**src/rtl/zint_ack_pkg.sv**
```systemverilog
// ---------------------------------------------------------------------------
// zint_ack_pkg
//   Shared definitions for the Z80 interrupt-acknowledge sequencer:
//   sequencer state encoding, opcode constants used by RETI detection,
//   the idle value of the vector latch and a small state-decode helper.
// ---------------------------------------------------------------------------
package zint_ack_pkg;

  typedef enum logic [2:0] {
    ST_IDLE  = 3'd0,
    ST_QUAL  = 3'd1,
    ST_ACK   = 3'd2,
    ST_LATCH = 3'd3,
    ST_DRIVE = 3'd4,
    ST_TAIL  = 3'd5
  } state_e;

  localparam logic [7:0] OPC_ED   = 8'hED;
  localparam logic [7:0] OPC_RETI = 8'h4D;
  localparam logic [7:0] DEF_VECT = 8'hFF;

  localparam int CNT_W = 4;

  // States in which an INTA is being serviced and intack is held high.
  function automatic logic is_ack_state(input state_e s);
    return (s == ST_ACK) || (s == ST_LATCH) || (s == ST_DRIVE) || (s == ST_TAIL);
  endfunction

endpackage

```
**src/rtl/zint_ack_sync.sv**
```systemverilog
// ---------------------------------------------------------------------------
// z80_sig_sync
//   Resynchronises one asynchronous Z80 bus pin into the clk domain.
//   Parameters: STAGES  - flop depth (>= 2)
//               RST_VAL - value all stages take on reset (1 = pin inactive)
//   Ports:      clk - system clock
//               res - synchronous active-high reset
//               d   - asynchronous pin
//               q   - synchronised pin, STAGES clks behind d
// ---------------------------------------------------------------------------
module z80_sig_sync #(
  parameter int   STAGES  = 2,
  parameter logic RST_VAL = 1'b1
) (
  input  logic clk,
  input  logic res,
  input  logic d,
  output logic q
);

  logic [STAGES-1:0] sync_d;
  logic [STAGES-1:0] sync_q;

  always_comb begin
    sync_d = {sync_q[STAGES-2:0], d};
  end

  // NOTE: sequential state always uses non-blocking assignments so every
  // flop samples the pre-edge value of its neighbours; blocking here would
  // collapse the chain into a single stage in simulation.
  always_ff @(posedge clk) begin
    if (res) sync_q <= {STAGES{RST_VAL}};
    else     sync_q <= sync_d;
  end

  assign q = sync_q[STAGES-1];

endmodule

```
**src/rtl/zint_ack.sv**
```systemverilog
// ---------------------------------------------------------------------------
// zint_ack
//   Z80 IM2 interrupt-acknowledge sequencer between the Z80 bus pins and zint.
//   Qualifies the INTA cycle (/M1 and /IORQ low together for ACK_MIN_CLKS
//   clks after resync), raises intack so zint re-selects its source, latches
//   im2vect one clk later and drives it onto the data bus until /IORQ rises.
//
//   Parameters: SYNC_STAGES  - resync depth on every async input (>= 2)
//               ACK_MIN_CLKS - clks m1&iorq must be low to qualify (1..15)
//   Build option: define RETI_DETECT_EN to enable RETI (ED 4D) fetch
//                 detection; otherwise reti is tied low and mreq_n, rd_n,
//                 din are unused.
//
//   Ports: clk     in   system clock
//          res     in   synchronous active-high reset
//          m1_n    in   Z80 /M1 (async)
//          iorq_n  in   Z80 /IORQ (async)
//          mreq_n  in   Z80 /MREQ (async, RETI detection only)
//          rd_n    in   Z80 /RD (async, RETI detection only)
//          din     in   Z80 data bus (RETI detection only)
//          im2vect in   vector from zint
//          intack  out  INTA in progress, level, to zint
//          vect_oe out  data bus output enable for dout
//          dout    out  latched IM2 vector (held between acks)
//          reti    out  one-clk pulse on RETI fetch
// ---------------------------------------------------------------------------
module zint_ack
  import zint_ack_pkg::*;
#(
  parameter int SYNC_STAGES  = 2,
  parameter int ACK_MIN_CLKS = 2
) (
  input  logic       clk,
  input  logic       res,
  input  logic       m1_n,
  input  logic       iorq_n,
  input  logic       mreq_n,
  input  logic       rd_n,
  input  logic [7:0] din,
  input  logic [7:0] im2vect,
  output logic       intack,
  output logic       vect_oe,
  output logic [7:0] dout,
  output logic       reti
);

  localparam logic [CNT_W-1:0] ACK_MIN = CNT_W'(ACK_MIN_CLKS);

  // -------------------------------------------------------------------------
  // Input resync
  // -------------------------------------------------------------------------
  logic m1_s;
  logic iorq_s;

  z80_sig_sync #(.STAGES(SYNC_STAGES), .RST_VAL(1'b1)) u_sync_m1 (
    .clk (clk), .res (res), .d (m1_n), .q (m1_s)
  );

  z80_sig_sync #(.STAGES(SYNC_STAGES), .RST_VAL(1'b1)) u_sync_iorq (
    .clk (clk), .res (res), .d (iorq_n), .q (iorq_s)
  );

  logic ack_lo;
  assign ack_lo = !m1_s && !iorq_s;

  // -------------------------------------------------------------------------
  // Sequencer state
  // -------------------------------------------------------------------------
  state_e             state_q, state_d;
  logic [CNT_W-1:0]   cnt_q, cnt_d;
  logic               intack_q, intack_d;
  logic               vect_oe_q, vect_oe_d;
  logic [7:0]         dout_q, dout_d;

  // After a reset the INTA in flight must not be picked up again. block_q
  // holds off qualification until m1_s is genuinely seen high; settle_q
  // masks the SYNC_STAGES clks where the resync chain still shows its reset
  // value instead of the real pin.
  logic                   block_q, block_d;
  logic [SYNC_STAGES-1:0] settle_q, settle_d;

  always_ff @(posedge clk) begin
    if (res) begin
      state_q   <= ST_IDLE;
      cnt_q     <= '0;
      intack_q  <= 1'b0;
      vect_oe_q <= 1'b0;
      dout_q    <= DEF_VECT;
      block_q   <= 1'b1;
      settle_q  <= '1;
    end else begin
      state_q   <= state_d;
      cnt_q     <= cnt_d;
      intack_q  <= intack_d;
      vect_oe_q <= vect_oe_d;
      dout_q    <= dout_d;
      block_q   <= block_d;
      settle_q  <= settle_d;
    end
  end

  // Next-state logic.
  // NOTE: every signal written in a combinational block gets a default at
  // the top so no path leaves it unassigned, which would infer a latch.
  always_comb begin
    logic [CNT_W-1:0] cnt_inc;
    state_d  = state_q;
    cnt_d    = '0;
    cnt_inc  = (cnt_q == '1) ? cnt_q : cnt_q + 1'b1;
    settle_d = {settle_q[SYNC_STAGES-2:0], 1'b0};
    block_d  = block_q && !((settle_q == '0) && m1_s);

    case (state_q)
      ST_IDLE: begin
        if (ack_lo && !block_q) begin
          if (ACK_MIN_CLKS == 1) begin
            state_d = ST_ACK;
          end else begin
            state_d = ST_QUAL;
            cnt_d   = CNT_W'(1);
          end
        end
      end
      ST_QUAL: begin
        if (!ack_lo) begin
          state_d = ST_IDLE;            // glitch rejected
        end else begin
          cnt_d = cnt_inc;
          if (cnt_inc >= ACK_MIN) state_d = ST_ACK;
        end
      end
      // ACK lasts exactly one clk so zint can re-latch its source select.
      ST_ACK: begin
        if (m1_s)        state_d = ST_IDLE;
        else if (iorq_s) state_d = ST_TAIL;
        else             state_d = ST_LATCH;
      end
      ST_LATCH: begin
        state_d = m1_s ? ST_IDLE : ST_DRIVE;
      end
      ST_DRIVE: begin
        if (m1_s)        state_d = ST_IDLE;
        else if (iorq_s) state_d = ST_TAIL;
      end
      ST_TAIL: begin
        if (m1_s) state_d = ST_IDLE;
      end
      default: state_d = ST_IDLE;
    endcase
  end

  // Output logic: outputs are registered from the next state so they are
  // glitch-free at the pins; vect_oe is only ever set in a state that also
  // sets intack.
  always_comb begin
    intack_d  = is_ack_state(state_d);
    vect_oe_d = (state_d == ST_DRIVE);
    dout_d    = (state_q == ST_LATCH) ? im2vect : dout_q;
  end

  assign intack  = intack_q;
  assign vect_oe = vect_oe_q;
  assign dout    = dout_q;

  // -------------------------------------------------------------------------
  // RETI detection
  // -------------------------------------------------------------------------
`ifdef RETI_DETECT_EN
  logic mreq_s;
  logic rd_s;

  z80_sig_sync #(.STAGES(SYNC_STAGES), .RST_VAL(1'b1)) u_sync_mreq (
    .clk (clk), .res (res), .d (mreq_n), .q (mreq_s)
  );

  z80_sig_sync #(.STAGES(SYNC_STAGES), .RST_VAL(1'b1)) u_sync_rd (
    .clk (clk), .res (res), .d (rd_n), .q (rd_s)
  );

  logic fetch;
  logic capture;
  logic fetch_act_q, fetch_act_d;
  logic ed_seen_q, ed_seen_d;
  logic reti_q, reti_d;

  assign fetch = !m1_s && !mreq_s && !rd_s;

  // fetch_act_q remembers an opcode fetch until /RD rises, so the byte is
  // still captured if /M1 happens to resync high on the same clk as /RD.
  assign capture = fetch_act_q && rd_s;

  always_comb begin
    fetch_act_d = fetch || (fetch_act_q && !rd_s);
    ed_seen_d   = ed_seen_q;
    reti_d      = 1'b0;
    if (capture) begin
      if (din == OPC_ED) begin
        ed_seen_d = 1'b1;
      end else begin
        // Any other byte, prefixes DD/FD included, breaks the ED 4D pair.
        reti_d    = (din == OPC_RETI) && ed_seen_q;
        ed_seen_d = 1'b0;
      end
    end
    if (state_q == ST_ACK) ed_seen_d = 1'b0;
  end

  always_ff @(posedge clk) begin
    if (res) begin
      fetch_act_q <= 1'b0;
      ed_seen_q   <= 1'b0;
      reti_q      <= 1'b0;
    end else begin
      fetch_act_q <= fetch_act_d;
      ed_seen_q   <= ed_seen_d;
      reti_q      <= reti_d;
    end
  end

  assign reti = reti_q;
`else
  logic unused_reti_pins;
  assign unused_reti_pins = ^{mreq_n, rd_n, din};
  assign reti = 1'b0;
`endif

endmodule

```
**config.mk**
```make
export PLATFORM = ihp-sg13g2
export DESIGN_NAME = zint_ack
export DESIGN_NICKNAME = d
export VERILOG_FILES = /design/src/rtl/zint_ack_pkg.sv /design/src/rtl/zint_ack_sync.sv /design/src/rtl/zint_ack.sv
export SDC_FILE = /design/constraint.sdc
export NUM_CORES = 1
export LEC_CHECK = 0
export ABC_AREA = 1
export BUFFER_PORTS_ARGS = -buffer_cell sg13g2_buf_4
export CAP_MARGIN = 0
export CORE_MARGIN = 30
export CORE_UTILIZATION = 30
export CTS_CLUSTER_DIAMETER = 80
export CTS_CLUSTER_SIZE = 4
export DETAILED_ROUTE_END_ITERATION = 6
export PLACE_DENSITY = 0.6
export RECOVER_POWER = 25
export REMOVE_ABC_BUFFERS = 1
export SLEW_MARGIN = 30
export SYNTH_ARGS = -nofsm -noshare
export SYNTH_HDL_FRONTEND = slang
export SYNTH_HIERARCHICAL = 1
export SYNTH_SLANG_ARGS = --single-unit
```
**constraint.sdc**
```tcl
create_clock -name clk -period 1.9 [get_ports clk]
set_input_delay 0.38 -clock clk [delete_from_list [all_inputs] [get_ports clk]]
set_output_delay 0.38 -clock clk [all_outputs]
set_load 0.05 [all_outputs]
```
**ihp-sg13g2_excerpts/config.mk**
```make
# Excerpt of ihp-sg13g2/config.mk
# The design's config.mk overrides what is set with ?=.
export DONT_USE_CELLS += \
sg13g2_lgcp_1 \
sg13g2_sighold \
sg13g2_slgcp_1 \
sg13g2_dfrbp_2
export CORE_MARGIN ?= 17.5
export PLACE_DENSITY ?= 0.65
export MIN_ROUTING_LAYER    ?= Metal2
export MAX_ROUTING_LAYER    ?= Metal5
```
**ihp-sg13g2_excerpts/tech.lef**
```lef
# Excerpt of ihp-sg13g2/lef/sg13g2_tech.lef
LAYER Metal2
  TYPE ROUTING ;
  DIRECTION VERTICAL ;
  PITCH 0.48 ;
  WIDTH 0.20 ;
END Metal2
LAYER Metal3
  TYPE ROUTING ;
  DIRECTION HORIZONTAL ;
  PITCH 0.42 ;
  WIDTH 0.20 ;
END Metal3
LAYER Metal4
  TYPE ROUTING ;
  DIRECTION VERTICAL ;
  PITCH 0.48 ;
  WIDTH 0.20 ;
END Metal4
LAYER Metal5
  TYPE ROUTING ;
  DIRECTION HORIZONTAL ;
  PITCH 0.42 ;
  WIDTH 0.20 ;
END Metal5
# Excerpt of ihp-sg13g2/lef/sg13g2_stdcell.lef
SITE CoreSite
  CLASS CORE ;
  SIZE 0.48 BY 3.78 ;
END CoreSite
```
**ihp-sg13g2_excerpts/setRC.tcl**
```tcl
# Excerpt of ihp-sg13g2/setRC.tcl
# kohm/um and pF/um, for estimates until the routed wires are extracted.
set_layer_rc -layer Metal2 -resistance 2.53519E-03 -capacitance 1.69121E-04
set_layer_rc -layer Metal3 -resistance 1.54329E-03 -capacitance 1.82832E-04
set_layer_rc -layer Metal4 -resistance 6.31424E-04 -capacitance 1.66454E-04
set_layer_rc -layer Metal5 -resistance 6.84051E-04 -capacitance 8.57431E-05
set_wire_rc -signal -resistance 2.07259E-03 -capacitance 1.73072E-04
set_wire_rc -clock -resistance 2.48603E-03 -capacitance 1.44812E-04
```
**ihp-sg13g2_excerpts/cells.lib**
```liberty
/* Excerpt of the cell library that the flow read, with its values unchanged. It holds, for a
   selection of cell families, the type with the most instances after synthesis of run 1. It also
   covers part of the worst setup path after layout of run 1. Delay tables are given for some arcs
   of that path. The other tables are samples, cut to their first index points. Other cells,
   attributes and tables are omitted. */
/* ihp-sg13g2/lib/sg13g2_stdcell_typ_1p20V_25C.lib */
library (sg13g2_stdcell_typ_1p20V_25C) {
  delay_model : table_lookup;
  capacitive_load_unit (1,pf);
  leakage_power_unit : "1pW";
  time_unit : "1ns";
  voltage_unit : "1V";
  nom_temperature : 25;
  nom_voltage : 1.2;
  operating_conditions (sg13g2_stdcell_typ_1p20V_25C) {
    process : 1;
    temperature : 25;
    voltage : 1.2;
  }
  lu_table_template (TIMING_DELAY_7x7ds1) {
    variable_1 : input_net_transition;
    variable_2 : total_output_net_capacitance;
  }
  power_lut_template (passive_POWER_7x1ds1) {
    variable_1 : input_transition_time;
  }
  cell (sg13g2_dfrbpq_1) {
    area : 48.9888;
    cell_leakage_power : 510.516;
    pin (Q) {
      direction : "output";
      function : "IQ";
      timing () {
        related_pin : "CLK";
        timing_sense : non_unate;
        timing_type : rising_edge;
        cell_rise (TIMING_DELAY_7x7ds1) {
          index_1 ("0.0186, 0.0966, 0.174, 0.3294, 0.6408, 1.263, 2.5074");
          index_2 ("0.001, 0.0234, 0.039, 0.0648, 0.108, 0.18, 0.3");
          values ( \
            "0.156312, 0.221556, 0.264872, 0.336742, 0.456284, 0.655461, 0.98727", \
            "0.193883, 0.259702, 0.303134, 0.374646, 0.494267, 0.693571, 1.02603", \
            "0.219552, 0.28525, 0.328671, 0.400172, 0.519756, 0.718981, 1.05283", \
            "0.258003, 0.323679, 0.367198, 0.438686, 0.558207, 0.75734, 1.0894", \
            "0.313349, 0.378983, 0.422406, 0.494019, 0.613563, 0.812697, 1.14462", \
            "0.389671, 0.455303, 0.498808, 0.570266, 0.689911, 0.889149, 1.22102", \
            "0.492522, 0.55849, 0.601935, 0.673454, 0.793027, 0.992345, 1.32417" \
          );
        }
      }
    }
    pin (CLK) {
      direction : "input";
      capacitance : 0.00276968;
      internal_power () {
        rise_power (passive_POWER_7x1ds1) {
          index_1 ("0.0186, 0.0966");
          values ( \
            "0.0110468, 0.0106605" \
          );
        }
      }
    }
    pin (D) {
      direction : "input";
      capacitance : 0.00141962;
    }
    pin (RESET_B) {
      direction : "input";
      capacitance : 0.00508666;
    }
    ff (IQ,IQN) {
      clear : "RESET_B'";
      clocked_on : "CLK";
      next_state : "D";
    }
  }
  cell (sg13g2_inv_1) {
    area : 5.4432;
    cell_leakage_power : 63.0032;
    pin (Y) {
      direction : "output";
      function : "!(A)";
    }
    pin (A) {
      direction : "input";
      capacitance : 0.00286745;
    }
  }
  cell (sg13g2_inv_4) {
    area : 10.8864;
    pin (Y) {
      direction : "output";
      function : "!(A)";
      timing () {
        related_pin : "A";
        timing_sense : negative_unate;
        timing_type : combinational;
        cell_fall (TIMING_DELAY_7x7ds1) {
          index_1 ("0.0186, 0.0966, 0.174, 0.3294, 0.6408, 1.263, 2.5074");
          index_2 ("0.001, 0.0936, 0.156, 0.2592, 0.432, 0.72, 1.2");
          values ( \
            "0.0162646, 0.0721143, 0.106943, 0.164463, 0.260761, 0.421334, 0.688736", \
            "0.0319803, 0.117677, 0.155566, 0.214491, 0.310953, 0.471342, 0.73874", \
            "0.0399339, 0.151627, 0.196367, 0.260684, 0.359729, 0.520436, 0.787565", \
            "0.0498548, 0.202455, 0.260076, 0.338028, 0.4494, 0.616963, 0.884761", \
            "0.0632911, 0.277363, 0.355427, 0.458509, 0.59727, 0.791468, 1.07765", \
            "0.0809626, 0.381209, 0.492814, 0.63427, 0.822692, 1.06998, 1.41155", \
            "0.10351, 0.516585, 0.67809, 0.883321, 1.14304, 1.48649, 1.93155" \
          );
        }
      }
    }
    pin (A) {
      direction : "input";
      capacitance : 0.0112211;
    }
  }
  cell (sg13g2_nand2_1) {
    area : 7.2576;
    cell_leakage_power : 81.2456;
    pin (Y) {
      direction : "output";
      function : "!(A*B)";
    }
    pin (A) {
      direction : "input";
      capacitance : 0.00288593;
    }
    pin (B) {
      direction : "input";
      capacitance : 0.00297812;
    }
  }
  cell (sg13g2_nor2_2) {
    area : 10.8864;
    pin (Y) {
      direction : "output";
      function : "!(A+B)";
      timing () {
        related_pin : "B";
        timing_sense : negative_unate;
        timing_type : combinational;
        cell_rise (TIMING_DELAY_7x7ds1) {
          index_1 ("0.0186, 0.0966, 0.174, 0.3294, 0.6408, 1.263, 2.5074");
          index_2 ("0.001, 0.0234, 0.039, 0.0648, 0.108, 0.18, 0.3");
          values ( \
            "0.0310609, 0.0993172, 0.144975, 0.219761, 0.344584, 0.552478, 0.899323", \
            "0.0515849, 0.133242, 0.179925, 0.255235, 0.380412, 0.588677, 0.935714", \
            "0.062146, 0.161613, 0.212425, 0.289809, 0.415365, 0.623506, 0.970105", \
            "0.0767924, 0.204997, 0.266687, 0.354271, 0.486423, 0.696637, 1.04305", \
            "0.0960221, 0.26652, 0.346924, 0.456857, 0.612191, 0.839146, 1.19266", \
            "0.121341, 0.34647, 0.454533, 0.599503, 0.797765, 1.07213, 1.46405", \
            "0.153764, 0.45101, 0.594452, 0.790402, 1.05603, 1.41106, 1.90204" \
          );
        }
      }
    }
    pin (A) {
      direction : "input";
      capacitance : 0.00580332;
    }
    pin (B) {
      direction : "input";
      capacitance : 0.00560432;
    }
  }
}
```
Use of the excerpt's cells after synthesis of run 1:

Instances and area
* dfrbpq_1: count 24, total area 1175.7 um^2
* nand2_1: count 13, total area 94.3 um^2
* inv_1: count 13, total area 70.8 um^2
* nor2_2: count 5, total area 54.4 um^2
* inv_4: count 4, total area 43.5 um^2
* other types (17): count 63, total area 586.0 um^2
* total: count 122, total area 2024.8 um^2

Worst setup path after layout of run 1, arc by arc:

With extracted wires. A load is pins plus wire; the timer also models wire resistance, so a delay can differ from the table's value at that load.

* path type: reg-to-reg
* clock arrival at the launching flip-flop: 0.1885 ns

Arc by arc
* dfrbpq_1: pins CLK to Q, edge in and out rise to rise, wire delay to the input 0.0000 ns, slew at the input 0.0427 ns, load capacitance 0.0202 pF, arc delay 0.2238 ns, output arrival 0.4123 ns
* inv_4: pins A to Y, edge in and out rise to fall, wire delay to the input 0.0003 ns, slew at the input 0.0894 ns, load capacitance 0.0128 pF, arc delay 0.0411 ns, output arrival 0.4537 ns
* nor2_2: pins B to Y, edge in and out fall to rise, wire delay to the input 0.0001 ns, slew at the input 0.0270 ns, load capacitance 0.0074 pF, arc delay 0.0531 ns, output arrival 0.5068 ns
* nand2_1: pins A to Y, edge in and out rise to fall, wire delay to the input 0.0001 ns, slew at the input 0.0518 ns, load capacitance 0.0116 pF, arc delay 0.0881 ns, output arrival 0.5950 ns
* inv_4: pins A to Y, edge in and out fall to rise, wire delay to the input 0.0001 ns, slew at the input 0.0802 ns, load capacitance 0.0190 pF, arc delay 0.0455 ns, output arrival 0.6405 ns
* buf_1: pins A to X, edge in and out rise to rise, wire delay to the input 0.0002 ns, slew at the input 0.0361 ns, load capacitance 0.0220 pF, arc delay 0.1187 ns, output arrival 0.7594 ns
* buf_1: pins A to X, edge in and out rise to rise, wire delay to the input 0.0002 ns, slew at the input 0.0968 ns, load capacitance 0.0326 pF, arc delay 0.1747 ns, output arrival 0.9343 ns
* a21oi_1: pins A1 to Y, edge in and out rise to fall, wire delay to the input 0.0004 ns, slew at the input 0.1385 ns, load capacitance 0.0042 pF, arc delay 0.0951 ns, output arrival 1.0297 ns
* o21ai_1: pins B1 to Y, edge in and out fall to rise, wire delay to the input 0.0000 ns, slew at the input 0.0637 ns, load capacitance 0.0034 pF, arc delay 0.0497 ns, output arrival 1.0794 ns

* arrival time: 1.0795 ns
* data required time: 1.9579 ns
* setup slack: 0.8784 ns

==> results list, run 1 <==
- TritonCTS built the clock tree.
- Of all cell types, the one taking the most synthesized area is dfrbpq_1.
* Main combinational cell family by area after synthesis: simple AND/OR/NAND/NOR gates
* Synth-to-Final Area Change: 24.2%
- The initialized floorplan defines 21 standard-cell rows.
- Cell area reported after detailed placement: 2460 µm²
* Via count of the first global-routing pass: 838
- For this run, the number of Yosys warnings is 5.
* Post-DR wirelength/cell: 18.9 µm
* Total Metal4 wirelength after detailed routing: 19 µm
* Clock latency on the worst-skew pair: 190 ps
- Internal Dissipation: 0.000764 W
- Die span in x: 142 µm
- Post-synthesis simple-gate area fraction: 21.2%
- Number of levels in the clock H-tree: 2
* Mux contribution to synthesized area: 0%
- Setup Viol. Count Final: 0
- Clock-pin slew was measured on the worst setup and hold paths at 40 ps.
- At the pin with the least slew margin, the transition time is 145 ps.
- In this run the register-to-register setup slack is 880 ps.
- In this run the critical register-to-register path is captured at dout[0].
- Average instance area after synthesis: 16.6 µm²
* Area share of the largest cell type after synthesis: 58.1%
- Port bufs: 21
* Startpoint type of the worst setup path: flop
- Die height: 142 µm
* Achievable Freq: 979 MHz
- Cell at the slowest stage of the critical path: dfrbpq_1
* Xor and xnor area share after synthesis: 0%
* Req. time, crit path: 1960 ps
- Top-level port count: 33
- Initial antenna violation count: 0
- In this run, distinct cell masters in the synthesized netlist total 22.
- Measured in cells, the most critical reg-to-reg path has a length of 8.
- The worst hold path terminates at u_sync_m1/sync_q[1].
- Number of buffers created by CTS: 5
- For the worst setup path, the data arrival time is 1080 ps.
* RSZ-0062 raised after global routing: no
* Final weighted congestion in routability-driven placement: 0.505
- Counting instances, the worst hold path has a depth of 2.
- Power per cell area: 353 nW/µm²
- Post-CTS timing repair inserted 0 buffers for setup.
- Number of vias in the routed layout: 796
- Final Instance Area: 2510 µm²
- Synthesis inferred 24 register bits.
- The clock passes through at most 2 buffers.
* Critical path endpoint category: flop
- The worst hold path belongs to the class reg -> reg.
- Dividing the detail-routed via count by the number of cells gives 4.71.
- Effective utilization at floorplan: 31.3%
- Most common cell in the synthesized netlist: dfrbpq_1
- Launch point of the worst reg-to-reg path: state_q[1]
- Total overflow reported by the global router: 0
- Initial DRC count: 28
* VDD IR-drop max: 2230 µV
- Worst hold start: u_sync_m1/sync_q[0]
- Clock tree synthesis selected as its root buffer the cell buf_4.
- The die covers 20200 µm².
- Final Routed Wirelength: 3190 µm
- DRC Markers: 0
- Of the total power, the clock network draws 22.5%.
* Global Route Usage Sum: 2.27%
- Status: completed
* Leakage power of the design: 256 nW
- The HPWL after detailed placement is 2660 µm.
* Number of max-fanout violations in the final report: 0
- In this run, post-CTS hold repair placed 0 buffers.
- Number of well taps: 0
- In the final layout, the share of cells above drive strength 1 is 28.4%.
* Category of the critical setup timing path: reg -> reg
* Worst-path fanout max: 8
* Number of nets in the layout: 193
- The cell count after synthesis came out at 122.
* Top layer in use: Metal4
- Number of optimization iterations in the first detailed-route pass: 4
- Measured against its own limit, the worst slew margin works out to 94.2%.
* Antenna Diode Count: 0
* Top post-synthesis cells by count: 24 x dfrbpq_1, 13 x inv_1, 13 x nand2_1
- The first global-routing pass estimated 4900 µm of wire.
- Final period demand of the worst path: 1020 ps
- The total area inside the core boundary comes to 6480 µm².
- Between clock sinks in the finished design, the worst skew comes to 2.83 ps.
* Ranking of synthesized cells by area: dfrbpq_1 58%, nand2_1 4.7%, a21oi_1 4.5%
- Among all flip-flop cells after synthesis, the most frequent one is dfrbpq_1.
- Worst stage delay on the critical path: 220 ps
- Total power of the final layout: 0.000887 W
- Post-CTS Resized: 0
- Count of nets left with antenna violations after detail routing: 0
* Compound-gate portion of the synthesized area: 9.50%
- The hold violation count in the final report was 0.
* Sink count of the clock tree: 24
* Final period util: 53.8%
- Of the total power, combinational logic draws 3.7%.
- The critical path goes through inv_4 -> nor2_2 -> nand2_1 -> inv_4 -> buf_1 -> buf_1 -> a21oi_1 -> o21ai_1.
- Adding up every negative setup slack in the final design gives 0 ps.
- Max-cap viol count: 0
* Detailed-routing wirelength on Metal2: 1780 µm
- Switching part of the total: 13.8%
- Flop pwr share: 73.8%
- Entering global routing, the biggest net connects 9 pins.
- Summed over all nets, wire length on Metal3 after detailed routing comes to 1390 µm.
- For this run, the register share of the synthesized area comes to 58.1%.
* Number of pins with negative max-slew slack in the final report: 0
- Summed over all nets, the switching power comes to 0.000122 W.
- The mapped netlist covers 2020 µm².
final cells by class:
| type | count | area [µm²] |
|---|---|---|
| inverter | 23 | 147 |
| tie | 25 | 181 |
| timing repair buffer | 24 | 319 |
| sequential | 24 | 1180 |
| fill | 422 | 3960 |
| multi-input combinational | 68 | 619 |
| clock buffer | 5 | 72.6 |
flip-flops by register name, summed over array words and instances (netlist names):
| register | count |
|---|---|
| u_sync_iorq/sync_q | 2 |
| cnt_q | 4 |
| state_q | 3 |
| settle_q | 2 |
| vect_oe | 1 |
| block_q | 1 |
| u_sync_m1/sync_q | 2 |
| dout | 8 |
| intack | 1 |
power by group through the flow:
stage	clock (W)	combinational (W)	sequential, W
after floorplan	0	0.0000169	0.000661
after global placement	0	0.0000340	0.000662
after detailed placement	0	0.0000343	0.000662
after CTS	0.000213	0.0000345	0.000653
after global routing	0.000227	0.0000375	0.000653
final	0.000199	0.0000331	0.000654
cells by family (layout without fill, tap and decap cells):
kind of cell,count (synthesis),after routing
other,4,25
AOI/OAI and AO/OA,21,21
DFF,24,24
and+or+nand+nor,47,47
buffers and inverters,26,52
metal layers:
metal | vias to the layer above | track usage (%)
Metal5 | - | 0
Metal4 | 0 | 0
Metal3 | 4 | 3.76
Metal2 | 328 | 5.51
Metal1 | 464 | -
critical path, delay by kind of cell, from the launching register on:
kind | cells | cell delay [ps]
buf+inv | 4 | 380
flops | 1 | 220
compound gates | 2 | 150
simple gates | 2 | 140
stage by stage:
| step | utilization (%) | cells | setup WS (ps) | hold WS (ps) |
|---|---|---|---|---|
| after floorplan | - | 140 | 1100 | 257 |
| after global routing | 38.8 | 169 | 807 | 296 |
| after global placement | 38.0 | 164 | 935 | 261 |
| after detailed placement | 38.0 | 164 | 923 | 264 |
| final | 38.8 | 169 | 878 | 273 |
| after CTS | 39.2 | 169 | 895 | 276 |
cells in the final DEF (no fill, tap or decap), drive strengths merged:
| cell | n |
|---|---|
| nand2 | 21 |
| dfrbpq | 24 |
| o21ai | 10 |
| nor3 | 6 |
| tielo | 1 |
| nor2 | 14 |
| tiehi | 24 |
| nand3 | 1 |
| nor4 | 1 |
| inv | 23 |
| a21oi | 10 |
| nor2b | 2 |
| buf | 29 |
| or2 | 1 |
| a22oi | 1 |
| nand2b | 1 |
worst max-delay path by stage:
stage,depth (start not counted),slack [ps],endpoint,start
final,8,880,dout[0],state_q[1]
after detailed placement,8,920,dout[0],state_q[1]
after CTS,8,900,dout[0],state_q[1]
after floorplan,3,1100,cnt_q[2],res
after global placement,4,930,cnt_q[2],res
after global routing,8,810,dout[0],state_q[1]
Note: power is estimated with default switching activity, not from simulation.
==> inputs of run 2 (changes only) <==
Clock period 1.9 ns to 1 ns, I/O delays scaled along.
==> run 2 against run 1 <==
Net effect: sequential cell count unchanged; maximum frequency increased by 25%; wire length increased by 1.8%; largest power group unchanged; final area increased by 0.22%; clock-buffer cell count unchanged; worst setup slack got worse by 700 ps; non-clock buffer count increased by 1.
==> results list, run 2 (same netlist as run 1, synthesis figures left out) <==
- The peak fanout along the critical path is 8 (unchanged).
- Global Route Usage Sum: 2.41% (+0.13 points)
- CTS Hold Buffers Added: 0 (unchanged)
- Number of pins with negative max-slew slack in the final report: 0 (unchanged)
- The required time at the worst-slack endpoint came to 1070 ps (-890 ps).
- The later-pin clock latency in the skew report was 190 ps (about the same).
- The net switching power is 0.000233 W (+90%).
- Via count of the first global-routing pass: 876 (+4.5%)
- The maximum number of pins on one net before global-route repair was 9 (unchanged).
* Worst stage delay on the critical path: 220 ps (about the same)
- The ratio of cells with drive above 1 in the final layout was 28.8% (+0.42 points).
- The first-pass GRT wire length was 5160 µm (+5.3%).
- End point of the critical path: dout[3]
- The Metal4 wire length is 7 µm (-63%).
- Achievable Freq: 1220 MHz (+25%)
* Number of max-fanout violations in the final report: 0 (unchanged)
- The Metal3 routed wirelength came to 1410 µm (+1.1%).
- The number of nets still failing antenna checks after routing was 0 (unchanged).
* Worst setup timing slack at the placement stage: 157 ps (-766 ps)
- Total overflow reported by the global router: 0 (unchanged)
- Number of nets in the layout: 194 (+0.52%)
* Hold crit path type: in -> reg
* Number of levels in the clock H-tree: 2 (unchanged)
- Initial DRC count: 20 (-29%)
* RSZ-0062 raised after global routing: no
- Sink count of the clock tree: 24 (unchanged)
- The worst setup path is of the reg -> reg kind.
- Flop pwr share: 73.8% (about the same)
- Part of the total power dissipated in combinational logic: 3.8% (about the same)
- The critical path starts at state_q[1].
- The worst voltage drop across the vdd grid was 5990 µV (+170%).
- The area enclosed by the die boundary is 20200 µm² (unchanged).
- The share of power burned in the clock network was 22.4% (about the same).
- The relative max-transition margin came to 91.2% (-3.1 points).
- Leaving out fill and tap cells, the most frequent cells in the layout are 24 x dfrbpq_1, 24 x tiehi, 24 x buf_4, 15 x inv_1, 13 x nand2_1.
- The number of violations of the max-capacitance limit came to 0 (unchanged).
- The final setup violation count came to 0 (unchanged).
* Final weighted congestion in routability-driven placement: 0.505 (+0.12%)
- Final worst slack: 183 ps (-696 ps)
- Leakage power of the design: 256 nW (-0.16%)
- The clock transition time at the flip-flop clock pins of the worst setup and hold paths came to 40 ps (about the same).
- Number of vias in the routed layout: 800 (+0.50%)
- The Metal2 wire length is 1830 µm (+3.0%).
* Worst slack on hold paths: 153 ps (-121 ps)
* Cell at the slowest stage of the critical path: dfrbpq_1
- The horizontal die dimension was 142 µm (unchanged).
* Antenna Diode Count: 0 (unchanged)
- The final setup skew was 3.53 ps (+0.699 ps).
- The number of fill cells in the layout was 425 (+0.71%).
* Placement row count: 21 (unchanged)
- The buffers inserted during post-CTS setup optimization was 0 (unchanged).
* Status: completed
- Clock tree synthesis selected as its root buffer the cell buf_4.
* Final period util: 81.7% (+28 points)
- The worst register-to-register path begins at state_q[1].
* Port bufs: 21 (unchanged)
- The initial core utilization came to 31.3% (unchanged).
* Critical path endpoint category: flop
- The number of top-level pins is 33 (unchanged).
- The final routed wirelength across all metal layers came to 3250 µm (+1.8%).
- Final standard cell count with taps included and fillers excluded: 170 (+0.59%)
- The worst endpoint data arrival time is 880 ps (-200 ps).
* Max Buffers Root-to-Sink: 2 (unchanged)
- CTS tree: done
- The placed wire-length estimate was 2730 µm (+2.4%).
* Worst reg2reg path endpoint: dout[3]
- Post-CTS Resized: 0 (unchanged)
* Number of buffers created by CTS: 5 (unchanged)
- Core area: 6480 µm² (unchanged)
* Number of flip-flops under the largest register name: 8 (unchanged)
- The number of antenna violations at the first check in global routing came to 0 (unchanged).
- The worst setup path is launched from a flop.
- Number of failing hold endpoints at the final stage: 0 (unchanged)
- DP Cell Count: 165 (+0.61%)
- The height of the chip was 142 µm (unchanged).
- The setup slack on the worst flop-to-flop path is 180 ps (-700 ps).
- The cell that appears most often on the critical path is inv_4.
- Number of well taps: 0 (unchanged)
* Worst-margin pin slew: 222 ps (+76.9 ps)
- Power per cell area: 669 nW/µm² (+90%)
- Internal Dissipation: 0.00145 W (+90%)
- Total power of the final layout: 0.00169 W (+90%)
- The number of detailed-routing iterations run before antenna repair came to 3 (-1).
- The cell depth of the worst flop-to-flop path came to 7 (-1).
- The total negative slack for setup checks is 0 ps (unchanged).
- Ordered list of cells on the worst path: inv_4 -> nor2_2 -> nand2_2 -> inv_4 -> buf_2 -> a21oi_1 -> o21ai_1
- The minimum period implied by the final worst setup slack is 817 ps (-204 ps).
* Switching part of the total: 13.8% (about the same)
- The average vias per placed instance came to 4.71 (about the same).
* DRC Markers: 0 (unchanged)
- The routed length per instance was 19.1 µm (+1.2%).
- Synth-to-Final Area Change: 24.5%
-- run 2: cell types whose count changed in the layout (fill, tap and decap cells not counted) --
cell / previous run / this run
buf_1: 4 / 5
buf_4: 25 / 24
nand2_2: 7 / 8
buf_2: 0 / 1
nand2_1: 14 / 13
-- run 2: power groups by stage --
stage	combinational, W	clock, W	sequential [W]
after floorplan	0.0000321	0	0.00126
after global placement	0.0000649	0	0.00126
after detailed placement	0.0000664	0	0.00126
after CTS	0.0000667	0.000397	0.00124
after global routing	0.0000729	0.000429	0.00124
final	0.0000645	0.000378	0.00124
-- run 2: area by class of cell --
type | instances | area [µm²] | area share, %
clock buffers | 5 | 72.6 | 2.88
inverters | 23 | 147 | 5.83
multi-input cells | 68 | 622 | 24.7
flip-flops and latches | 24 | 1180 | 46.7
tie cells | 25 | 181 | 7.20
repair buffers | 25 | 321 | 12.7
-- run 2: worst max-delay path: cells and delay by family (launching register included) --
kind	cells	cell delay, ps
flops	1	220
simple gates	2	130
buf+inv	3	210
compound gates	2	140
-- run 2: routing by layer --
metal,track usage (%),share of wire [%]
Metal5,0,0
Metal4,0,0.22
Metal3,4.19,43
Metal2,5.58,56
-- run 2: worst min path at each step --
stage	startpoint	to	slack (ps)	depth (start not counted)
after floorplan	res	settle_q[0]	230	0
after global placement	u_sync_iorq/sync_q[0]	u_sync_iorq/sync_q[1]	260	2
after detailed placement	u_sync_iorq/sync_q[0]	u_sync_iorq/sync_q[1]	260	2
after CTS	m1_n	u_sync_m1/sync_q[0]	140	3
after global routing	m1_n	u_sync_m1/sync_q[0]	140	3
final	m1_n	u_sync_m1/sync_q[0]	150	3
-- run 2: per-stage QoR --
step           util [%]  instance area, µm²
2_1_floorplan         -                2140
3_3_place_gp       38.2                2470
3_5_place_dp       38.2                2470
4_1_cts            39.3                2550
5_1_grt            38.9                2520
6_report           38.9                2520
==> inputs of run 3 (changes only) <==
Clock period 1 ns to 0.8 ns, I/O delays scaled along.
==> run 3 against run 2 <==
Net effect: die area is the same; clock-buffer cell count is the same; combinational power grew 33%; final area grew 6.6%; worst setup slack lost 170 ps; wire length grew 10%; utilization grew 2.5 points; clock skew is essentially flat; largest cell class unchanged; highest routed layer unchanged.
==> results list, run 3 (same netlist as run 1, synthesis figures left out) <==
- Status: completed
- The first-pass GRT wire length came to 5230 µm (+1.5%).
* Post-DR wirelength/cell: 20.7 µm (+8.2%)
- The total power was 0.00212 W (+26%).
- The number of clock sinks was 24 (unchanged).
- The peak fanout along the critical path was 4 (-4).
* Pin count of the biggest net entering global routing: 9 (unchanged)
- VDD IR-drop max: 7780 µV (+30%)
- The well tap count is 0 (unchanged).
- Clock-pin slew reported for the worst setup and hold paths after clock tree synthesis: 40 ps (about the same)
* Req. time, crit path: 870 ps (-200 ps)
- Count of nets left with antenna violations after detail routing: 0 (unchanged)
- TritonCTS built the clock tree.
* Antenna Diode Count: 0 (unchanged)
* Critical path endpoint category: flop
- Total overflow reported by the global router: 0 (unchanged)
- Number of instances on the worst hold path: 3 (unchanged)
- STA classifies the critical path startpoint as a flop.
- Number of buffers created by CTS: 5 (unchanged)
* Switching part of the total: 14.2% (+0.35 points)
- The total routing usage reported by global routing is 2.44% (+0.030 points).
* Leakage power of the design: 247 nW (-3.4%)
* Die span in x: 142 µm (unchanged)
* Number of pins with negative max-slew slack in the final report: 0 (unchanged)
- The placed wire-length estimate came to 2760 µm (+1.3%).
* Final weighted congestion in routability-driven placement: 0.506 (about the same)
- CTS Hold Buffers Added: 0 (unchanged)
- DRC Markers: 0 (unchanged)
- Placement row count: 21 (unchanged)
* Power per cell area: 789 nW/µm² (+18%)
- The average vias per placed instance is 4.93 (+4.8%).
- The fraction of power consumed by combinational cells came to 4.1% (+0.3 points).
* Number of vias in the routed layout: 853 (+6.6%)
* Worst reg-to-reg path cell count: 7 (unchanged)
* Worst endpoint data arrival time: 860 ps (-20 ps)
- Final period util: 98.6% (+17 points)
* Setup Viol. Count Final: 0 (unchanged)
- The area enclosed by the die boundary came to 20200 µm² (unchanged).
- The hold violation count in the final report was 0 (unchanged).
- The later-pin clock latency in the skew report was 190 ps (about the same).
* Number of nets in the layout: 197 (+1.5%)
* RSZ-0062 raised after global routing: yes
* Clock power frac: 22.5% (about the same)
* Max-Slew Margin vs Limit: 94.2% (+3.0 points)
- The internal power contribution came to 0.00182 W (+25%).
- Effective utilization at floorplan: 31.3% (unchanged)
* Core area: 6480 µm² (unchanged)
- Final Routed Wirelength: 3580 µm (+10%)
* Max-cap viol count: 0 (unchanged)
* Flop pwr share: 73.4% (-0.4 points)
* Number of max-fanout violations in the final report: 0 (unchanged)
- Core utilization of the finished layout: 41.5% (+2.5 points)
- The total negative slack for setup checks came to 0 ps (unchanged).
* Synth-to-Final Area Change: 32.6%
- The actual slew at the worst max-slew pin is 146 ps (-76.2 ps).
- Port bufs: 21 (unchanged)
* Switching Power: 0.000300 W (+29%)
* Category of the critical setup timing path: reg -> reg
* Layout Skew: 3.69 ps (+0.153 ps)
- Die height: 142 µm (unchanged)
- The number of flip-flops under the largest register name is 8 (unchanged).
- The violation count after the first detailed-routing iteration came to 39 (+95%).
- Top-level port count: 33 (unchanged)
- Max Buffers Root-to-Sink: 2 (unchanged)
- Achievable Freq: 1270 MHz (+3.6%)
- The number of antenna violations at the first check in global routing came to 0 (unchanged).
- The number of H-tree levels came to 2 (unchanged).
* Leading cell types in the layout, fill and taps excluded: 25 x buf_4, 24 x tiehi, 17 x dfrbpq_1, 15 x inv_1, 11 x nand2_1
- Via count of the first global-routing pass: 872 (-0.46%)
- Number of optimization iterations in the first detailed-route pass: 4 (+1)
* Hold crit path type: in -> reg
* Most common cell after layout, fill and taps aside: buf_4
* Clock tree root buffer cell: buf_4
- The minimum period implied by the final worst setup slack is 789 ps (-28.4 ps).
- Share of layout cells above drive strength 1: 41.6% (+13 points)
-- run 3: critical path, cell delays in order (launching register included) --
cell and delay [ps]:
dfrbpq_2 210, nor2_2 80, nand2_2 80, nor2b_2 100, nand2_2 60, nand2_2 50
nor2_2 40, nor2b_2 40
-- run 3: layer usage --
| layer | share of wire [%] | GRT usage (%) | routed length, µm |
|---|---|---|---|
| Metal4 | 2.5 | 0 | 90 |
| Metal2 | 57 | 5.86 | 2030 |
| Metal3 | 41 | 4.08 | 1460 |
| Metal5 | 0 | 0 | 0 |
-- run 3: layout make-up --
cell class / count / area [µm²]
timing repair buffer: 28 / 405
clock buffer: 5 / 72.6
inverter: 23 / 147
tie: 25 / 181
fill: 424 / 3790
sequential: 24 / 1190
multi-input combinational: 68 / 691
-- run 3: final timing paths --
check,from,end,slack (ps)
hold reg to reg,u_sync_m1/sync_q[0],u_sync_m1/sync_q[1],270
setup / recovery,state_q[2],state_q[0],10
hold / removal,iorq_n,u_sync_iorq/sync_q[0],110
setup reg to reg,state_q[2],state_q[0],10
-- run 3: repair_timing --
item                                    CTS  global route
endpoints found under the setup margin    3            12
setup buffers                             0             3
hold endpoints to repair                  0             0
pin swaps                                 0             3
resized for setup                         2            22
-- run 3: per-stage QoR --
stage          hold WS, ps  setup slack, ps  instances  area [µm²]
4_1_cts                102            -26.8        170        2560
2_1_floorplan          192              101        140        2140
3_5_place_dp           263            -13.1        165        2490
5_1_grt               97.0            -40.5        173        2690
3_3_place_gp           262             32.6        165        2490
6_report               113             11.2        173        2690
-- run 3: power groups by stage --
stage | Clock [W] | Combinational (W) | Sequential, W
after floorplan | 0 | 0.0000401 | 0.00157
after global placement | 0 | 0.0000812 | 0.00157
after detailed placement | 0 | 0.0000824 | 0.00157
after CTS | 0.000508 | 0.0000829 | 0.00155
after global routing | 0.000550 | 0.0000962 | 0.00155
final | 0.000478 | 0.0000861 | 0.00156
